$ cat src/rtl/layer2_weight_buffer.sv
`default_nettype none
// ============================================================================
// Module  : layer2_weight_buffer
// Brief   : Register-based weight table for the layer-2 RELU nodes; streamed
//           load with abort/restart, one-row-per-cycle read port.
// Revision: 1.0 - initial release
// ============================================================================
module layer2_weight_buffer #(
    parameter  int NODES   = 10,
    parameter  int WEIGHTS = 10,
    parameter  int WIDTH   = 8,
    localparam int IDXW    = (NODES > 1) ? $clog2(NODES) : 1
) (
    input  logic                     clk,
    input  logic                     reset,
    input  logic                     load_start,
    input  logic                     load_valid,
    input  logic [WIDTH-1:0]         load_data,
    output logic                     load_ready,
    output logic                     load_done,
    output logic                     loaded,
    input  logic                     rd_en,
    input  logic [IDXW-1:0]          rd_node,
    output logic [WEIGHTS*WIDTH-1:0] rd_data,
    output logic                     rd_valid,
    output logic                     rd_error
);

    localparam int                c_WCNTW  = (WEIGHTS > 1) ? $clog2(WEIGHTS) : 1;
    localparam logic [c_WCNTW-1:0] c_WLAST = c_WCNTW'(WEIGHTS - 1);
    localparam logic [IDXW-1:0]    c_NLAST = IDXW'(NODES - 1);
    localparam logic [IDXW:0]      c_NODES = (IDXW + 1)'(NODES);

    localparam logic [0:0] S_IDLE = 1'b0;
    localparam logic [0:0] S_LOAD = 1'b1;

    logic [0:0]               r_state;
    logic [0:0]               w_stateNext;
    logic [c_WCNTW-1:0]       r_weightCnt;
    logic [IDXW-1:0]          r_nodeCnt;
    logic                     r_loaded;
    logic                     r_loadDone;
    logic                     r_rdValid;
    logic                     r_rdError;
    logic [WEIGHTS*WIDTH-1:0] r_rdData;
    logic [WIDTH-1:0]         r_mem [NODES][WEIGHTS];

    logic                     w_accept;
    logic                     w_lastWeight;
    logic                     w_rdAccept;
    logic [WEIGHTS*WIDTH-1:0] w_rdRow;

    // A restart request wins over a weight presented in the same cycle.
    assign w_accept     = (r_state == S_LOAD) & load_valid & load_ready & ~load_start;
    assign w_lastWeight = (r_weightCnt == c_WLAST) & (r_nodeCnt == c_NLAST);
    assign w_rdAccept   = rd_en & r_loaded & ({1'b0, rd_node} < c_NODES);

    // ---------------- FSM: state register ----------------
    always_ff @(posedge clk) begin
        if (reset) begin
            r_state <= S_IDLE;
        end else begin
            r_state <= w_stateNext;
        end
    end

    // ---------------- FSM: next state ----------------
    always_comb begin
        w_stateNext = r_state;
        case (r_state)
            S_IDLE: begin
                if (load_start) begin
                    w_stateNext = S_LOAD;
                end
            end
            S_LOAD: begin
                if (w_accept && w_lastWeight) begin
                    w_stateNext = S_IDLE;
                end
            end
            default: w_stateNext = S_IDLE;
        endcase
    end

    // ---------------- FSM: outputs ----------------
    always_comb begin
        load_ready = (r_state == S_LOAD);
    end

    // ---------------- Load counters and status ----------------
    always_ff @(posedge clk) begin
        if (reset) begin
            r_weightCnt <= '0;
            r_nodeCnt   <= '0;
            r_loaded    <= 1'b0;
            r_loadDone  <= 1'b0;
        end else begin
            r_loadDone <= 1'b0;
            if (load_start) begin
                r_weightCnt <= '0;
                r_nodeCnt   <= '0;
                r_loaded    <= 1'b0;
            end else if (w_accept) begin
                if (r_weightCnt == c_WLAST) begin
                    r_weightCnt <= '0;
                    if (r_nodeCnt == c_NLAST) begin
                        r_nodeCnt  <= '0;
                        r_loaded   <= 1'b1;
                        r_loadDone <= 1'b1;
                    end else begin
                        r_nodeCnt <= r_nodeCnt + 1'b1;
                    end
                end else begin
                    r_weightCnt <= r_weightCnt + 1'b1;
                end
            end
        end
    end

    // Storage keeps its contents across reset; only writes are blocked.
    always_ff @(posedge clk) begin
        if (!reset && w_accept) begin
            r_mem[r_nodeCnt][r_weightCnt] <= load_data;
        end
    end

    // ---------------- Read path ----------------
    always_comb begin
        w_rdRow = '0;
        for (int i = 0; i < NODES; i++) begin
            if (rd_node == IDXW'(i)) begin
                for (int j = 0; j < WEIGHTS; j++) begin
                    w_rdRow[j*WIDTH +: WIDTH] = r_mem[i][j];
                end
            end
        end
    end

    always_ff @(posedge clk) begin
        if (reset) begin
            r_rdData  <= '0;
            r_rdValid <= 1'b0;
            r_rdError <= 1'b0;
        end else begin
            r_rdValid <= w_rdAccept;
            r_rdError <= rd_en & ~w_rdAccept;
            if (w_rdAccept) begin
                r_rdData <= w_rdRow;
            end
        end
    end

    assign load_done = r_loadDone;
    assign loaded    = r_loaded;
    assign rd_data   = r_rdData;
    assign rd_valid  = r_rdValid;
    assign rd_error  = r_rdError;

endmodule
`default_nettype wire

$ cat config.mk
export PLATFORM = asap7
export DESIGN_NAME = layer2_weight_buffer
export DESIGN_NICKNAME = d
export VERILOG_FILES = /design/src/rtl/layer2_weight_buffer.sv
export SDC_FILE = /design/constraint.sdc
export NUM_CORES = 1
export LEC_CHECK = 0
export CAP_MARGIN = 20
export CORE_MARGIN = 1
export CORE_UTILIZATION = 30
export CORNER = TC
export CTS_CLUSTER_SIZE = 20
export DETAILED_ROUTE_END_ITERATION = 10
export DONT_BUFFER_PORTS = 1
export GPL_TIMING_DRIVEN = 0
export PLACE_DENSITY_LB_ADDON = 0.1
export SYNTH_ARGS = -nofsm -noshare
export SYNTH_HDL_FRONTEND = slang
export SYNTH_SLANG_ARGS = --single-unit
$ cat constraint.sdc
# times in ps, capacitances in fF
create_clock -name clk -period 750 [get_ports clk]
set_input_delay 0 -clock clk [delete_from_list [all_inputs] [get_ports clk]]
set_output_delay 0 -clock clk [all_outputs]
set_load 0.5 [all_outputs]
==> results of run 1 <==
==> synth_stat cells <==
cell,n
AOI211x1,18
OA22x2,245
OAI22x1,32
BUFx4f,24
AND3x1,24
BUFx6f,45
OR3x1,115
AND5x2,3
AO21x1,130
OR4x1,16
OA21x2,639
XNOR2x2,2
OA222x2,38
AND2x2,69
OA211x2,70
AO21x2,1
OAI21x1,129
AOI21x1,4
INVx1,105
OA33x2,24
DFFHQNx1,893
AND4x1,38
BUFx12f,20
INVx2,1
BUFx2,270
OR2x2,54
NOR3x1,2
BUFx3,80
NOR2x2,1
AND5x1,1
NOR3x2,2
OR5x1,5
OA221x2,1
NOR2x1,68
AOI221x1,70
NAND2x1,766
==> per-layer routing <==
| metal | track usage, % | part of all wire [%] | vias up |
|---|---|---|---|
| M1 | - | - | 14080 |
| M2 | 35.4 | 39 | 27065 |
| M6 | 0 | 0.028 | 2 |
| M5 | 3.71 | 3.6 | 13 |
| M3 | 30.2 | 46 | 3460 |
| M7 | 0 | 0 | - |
| M4 | 6.70 | 11 | 433 |
==> repair_timing <==
action / in CTS / in global routing
setup buffers: 0 / 0
endpoints found under the hold margin: 511 / 0
hold buffers: 55 / 0
==> worst max-delay path, stage by stage, from the launching register on <==
cell	delay, ps
DFFHQNx1	71
NAND2x1	54
OR5x1	83
BUFx2	52
OR2x2	35
BUFx4f	25
BUFx4f	30
NAND2x1	13
OA21x2	23
==> stage by stage <==
step	utilization (%)	setup slack (ps)	instance area [µm²]
2_1_floorplan	-	437	579
3_3_place_gp	30.8	349	591
3_5_place_dp	30.8	345	591
4_1_cts	32.3	341	621
5_1_grt	32.3	329	621
6_report	32.3	328	621
==> state kept, by name (all words and copies together) (netlist names) <==
signal and count:
load_done 1, load_ready 1, loaded 1, r_mem 800
r_nodeCnt 4, r_weightCnt 4, rd_data 80, rd_error 1
rd_valid 1
==> final timing paths <==
path	start	to	cells past startpoint
worst max-delay path	r_weightCnt[2]	r_mem[5][54]	8
worst min-delay path	rd_node[0]	rd_data[5]	6
worst max register to register	r_weightCnt[2]	r_mem[5][54]	8
worst min register to register	r_mem[5][8]	r_mem[5][8]	1
==> area by class of cell <==
cell class,count,area (µm²)
Clock buffer,77,25.5
Tap cell,406,11.8
Timing Repair Buffer,55,4.01
Buffer,439,41.3
Sequential cell,893,260
Inverter,106,4.65
Fill cell,8728,1300
Clock inverter,1,0.0729
Multi-Input combinational cell,2567,273
==> power groups by stage <==
stage,sequential [W],clock [W],combinational (W)
after global placement,0.00149,0,0.000232
after CTS,0.00145,0.00128,0.000237
after floorplan,0.00149,0,0.000145
after global routing,0.00144,0.00132,0.000243
final,0.00144,0.00128,0.000244
after detailed placement,0.00149,0,0.000231
==> cell families (layout without fill, tap and decap cells) <==
logic type	after synthesis	count (layout)	share of synthesized area (%)
compound gates	1401	1401	29.1
simple gates	1164	1164	18.0
buf+inv	545	678	7.93
flops	893	893	45.0
xor+xnor	2	2	0.0554
==> metrics, run 1 <==
outcome=finished, final reports clean; die height=45.9 µm; Syn-to-layout area delta=7.16%; Switch Pwr=0.000703 W; RSZ-0062 raised after global routing=false; routed length on M2=11.1 mm; synthesized area=579 µm²; top cells by area, synth=DFFHQNx1 45%, NAND2x1 12%, OA21x2 11%, OA22x2 6.2%, BUFx2 3.4%; Setup Skew=12.3 ps; Inserted Clock Buffers=52; WP data arrival=501 ps; register area share after synthesis=45.0%; CP endpoint kind=flop; switching share of power=23.6%; max-cap violation count=0; TNS Setup=0 ps; Period minus WS final=422 ps; drt first pass iters=4; worst slew pin tran=240 ps; pin count of the biggest net entering global routing=21; Critical Path Fanout Max=10; post-synth top area share=45.0%; Syn Area/Cell=0.145 µm²; port bufs=0; worst hold slack=13.1 ps; remaining antenna violation count=0; htree depth=2; cells after synthesis=4005; power per cell area=4790 nW/µm²; Clk Latency, worst-skew pair=100 ps; worst min path class=input pin to flop; FP Rows=162; most common cell after layout, fill and taps aside=DFFHQNx1; IO Pins=102; R2R setup slack=328 ps; Detailed Place HPWL=19.2 mm; CTS tree=built; Max clock buf depth=3; Syn Nets=4022; Flop pwr share=48.6%; number of hold violations in the final report=0; number of distinct library cells after synthesis=36; Lkg Pwr=651 nW; Clock transition at path regs=17 ps; final period utilization=56.3%; per-cell routed wire length=6.26 µm; Synth warnings=1; Int Power=0.00227 W; M4 routed WL=3.21 mm; ant diodes=0; Final Wtd Congestion=0.651; Pins Over Slew Limit=0; Starting Density=30.2%; Via-to-Cell Ratio=9.91; logic gate share of total power=8.2%; CP Class=flop to flop; first-pass GRT wire length=34.8 mm; Die Span X=45.9 µm; worst vdd rail ir drop=0.00212 V; CP Data Required Time=829 ps; M3 Routed Length=13.1 mm; post-cts repair resize count=0; post-synthesis register bit count=893; DRC viols=0; Vias=45053; Placed Cells=4411; Total Power=0.00297 W; Layout Cells excl Fill=4544; final setup vio count=0; Fmax=2.37 GHz; share of post-route cells with drive strength above 1=41.6%; area leader, netlist=DFFHQNx1; GRT Resource Usage Total=15.5%; GRT overflow=0; # clock sinks=893; Max-slew headroom=25.1%; Initial DRC Count=944; Root Buffer=BUFx16f; Worst setup SP type=flop; commonest non-fill, non-tap cells in the layout=893 x DFFHQNx1, 766 x NAND2x1, 639 x OA21x2; core box area=1920 µm²; vias in the first global route=34409; total wire length=28.5 mm; Die Footprint=2110 µm²; Clk network pwr share=43.2%; Nets=4131
Note: power is estimated with default switching activity, not from simulation.
==> run 2, diff against run 1 <==
- clock period: 750 -> 340 ps (I/O delays scaled with it)
==> run 2 against run 1 <==
Net effect: the run now ends with negative setup slack unresolved; clock skew down 2.0 ps; worst setup slack got worse by 330 ps; sequential power rose by 120%; total power up 120%; flip-flop and latch count unchanged; combinational power rose by 120%; fmax increased by 23%; critical endpoint is now rd_data[1].
==> metrics, run 2 (synthesis gave the netlist of run 1 again) <==
busiest metal layer after global routing=M2; Placed Cells=4411 (unchanged); IO Pins=102 (unchanged); Worst setup SP type=flop; failing checks=negative setup slack; Via-to-Cell Ratio=9.77 (-1.4%); WP data arrival=423 ps (-77 ps); Detailed Place HPWL=19.2 mm (unchanged); GRT overflow=0 (unchanged); port bufs=0 (unchanged); Lkg Pwr=687 nW (+5.5%); CP max-delay cell=DFFHQNx1; ant diodes=0 (unchanged); footprint of the multi-input gates=275 µm² (+0.82%); Flop pwr share=48.6% (about the same); stages on the worst setup path=7 (-1); CP most frequent cell=BUFx4f; M3 Use GR=30.2% (-0.054 points); R2R setup slack=-2 ps (-330 ps); Layout Cells excl Fill=4637 (+2.0%); Root Buffer=BUFx16f; CP Class=flop to flop; Total Power=0.00656 W (+120%); Initial DRC Count=874 (-7.4%); CP endpoint kind=flop; Inserted Clock Buffers=52 (unchanged); number of hold violations in the final report=0 (unchanged); Clk network pwr share=43.2% (about the same); core box area=1920 µm² (unchanged); Clock transition at path regs=20 ps (+3 ps); FP Rows=162 (unchanged); CP top delay family=buffers and inverters; drt first pass iters=4 (unchanged); Clk Latency, worst-skew pair=99 ps (about the same); Int Power=0.00501 W (+120%); Setup Skew=10.3 ps (-1.99 ps); first-pass GRT wire length=34.7 mm (-0.14%); commonest non-fill, non-tap cells in the layout=891 x DFFHQNx1, 738 x NAND2x1, 639 x OA21x2; Max-slew headroom=27.6% (+2.5 points); switching share of power=23.7% (about the same); TNS Setup=-2.29 ps (-2.29 ps); CTS tree=built; Syn-to-layout area delta=9.60%; logic gate share of total power=8.2% (about the same); Critical Path Fanout Max=10 (unchanged); worst r2r dst=rd_data[1]; Largest Register=r_mem; Final WS setup=-2.29 ps (-330 ps); Worst path max stage delay=58 ps (-25 ps); RSZ-0062 raised after global routing=true; crit-path cells=INVx1 > OA211x2 > BUFx2 > BUFx4f > BUFx4f > AND4x1 > AOI211x1; total wire length=28.4 mm (-0.20%); most common cell after layout, fill and taps aside=DFFHQNx1; FF+latch area=260 µm² (about the same); Bufs and invs on worst path=4 (+1); vias in the first global route=34512 (+0.30%); per-cell routed wire length=6.13 µm (-2.2%); Layout fillers=8826 (+1.1%); GRT Resource Usage Total=15.5% (-0.030 points); Switch Pwr=0.00155 W (+120%); share of post-route cells with drive strength above 1=44.0% (+2.3 points); CP Data Required Time=421 ps (-408 ps); DRC viols=0 (unchanged); Nets=4224 (+2.3%); power per cell area=10300 nW/µm² (+120%); # clock sinks=893 (unchanged); Fmax=2.92 GHz (+23%); pin count of the biggest net entering global routing=21 (unchanged); outcome=complete, but fails checks; critical path startpoint=loaded; Max clock buf depth=3 (unchanged); CP endpoint=rd_data[1]; max-cap violation count=0 (unchanged); die height=45.9 µm (unchanged); M2 global-route usage=35.5% (about the same); final setup vio count=1 (+1); worst vdd rail ir drop=0.00455 V (+120%); Final Wtd Congestion=0.651 (unchanged); max FFs per register=800 (unchanged); worst min path class=input pin to flop; Die Footprint=2110 µm² (unchanged); final period utilization=101% (+44 points); htree depth=2 (unchanged); FF-to-FF path depth=7 (-1); Vias=45321 (+0.59%); GRT M4 Usage=6.44% (-0.26 points); Die Span X=45.9 µm (unchanged); worst slew pin tran=232 ps (-8.07 ps); remaining antenna violation count=0 (unchanged); Pins Over Slew Limit=0 (unchanged); Starting Density=30.2% (unchanged); worst reg2reg startpoint=loaded; Period minus WS final=342 ps (-79.8 ps); dpl ws=-64.9 ps (-410 ps)
## run 2: cell count changes in the layout (fill, tap and decap cells not counted), sizes merged
| cell | change |
|---|---|
| BUF | +93 |
## run 2: power groups by stage
stage	Sequential, W	Clock (W)	Combinational, W
3_3_place_gp	0.00329	0	0.000510
4_1_cts	0.00319	0.00283	0.000523
2_1_floorplan	0.00328	0	0.000318
6_report	0.00319	0.00284	0.000541
5_1_grt	0.00318	0.00292	0.000540
3_5_place_dp	0.00329	0	0.000509
## run 2: how the worst min path moves through the flow
stage,start,to,slack [ps],depth (start not counted)
2_1_floorplan,rd_en,rd_error,3,1
3_3_place_gp,load_start,load_ready,20,1
3_5_place_dp,load_start,load_ready,20,1
4_1_cts,load_valid,r_mem[9][68],0.2,7
5_1_grt,rd_node[0],rd_data[5],11,6
6_report,load_valid,r_mem[3][9],17,7
## run 2: metrics by stage
step	utilization, %	hold WS [ps]	cell area (µm²)
finish	33.1	17.1	635
global route	33.1	10.9	635
detailed placement	30.8	19.7	591
floorplan	-	2.57	579
CTS	32.5	0.155	625
global placement	30.8	19.6	591
## run 2: worst min-delay path, delay by kind of cell
family / cells / cell delay [ps]
buffers and inverters: 2 / 45
and+or+nand+nor: 4 / 72
AOI/OAI and AO/OA: 1 / 8
## run 2: metal layers
metal	vias to the layer above	wire, µm
M1	14264	-
M2	27180	11000
M6	2	32
M3	3414	13000
M7	-	11
M5	17	1060
M4	444	3240
## run 2: cell type report
cell class              count  share of cell area [%]
multi-input cells        2567                    43.3
well taps                 406                    1.86
clock inverters             1                  0.0115
inverters                 106                   0.744
plain buffers             413                    6.44
repair buffers            174                    2.55
flip-flops and latches    893                    41.0
clock buffers              77                    4.02
## run 2: timing repair
action                     in CTS  in global routing
pin swaps                      13                 14
gates resized for setup        76                 57
cloned                          2                  9
setup buffers                  28                 75
hold buffers                   60                  0
hold endpoints to repair      511                  0
setup endpoints to repair     619                185
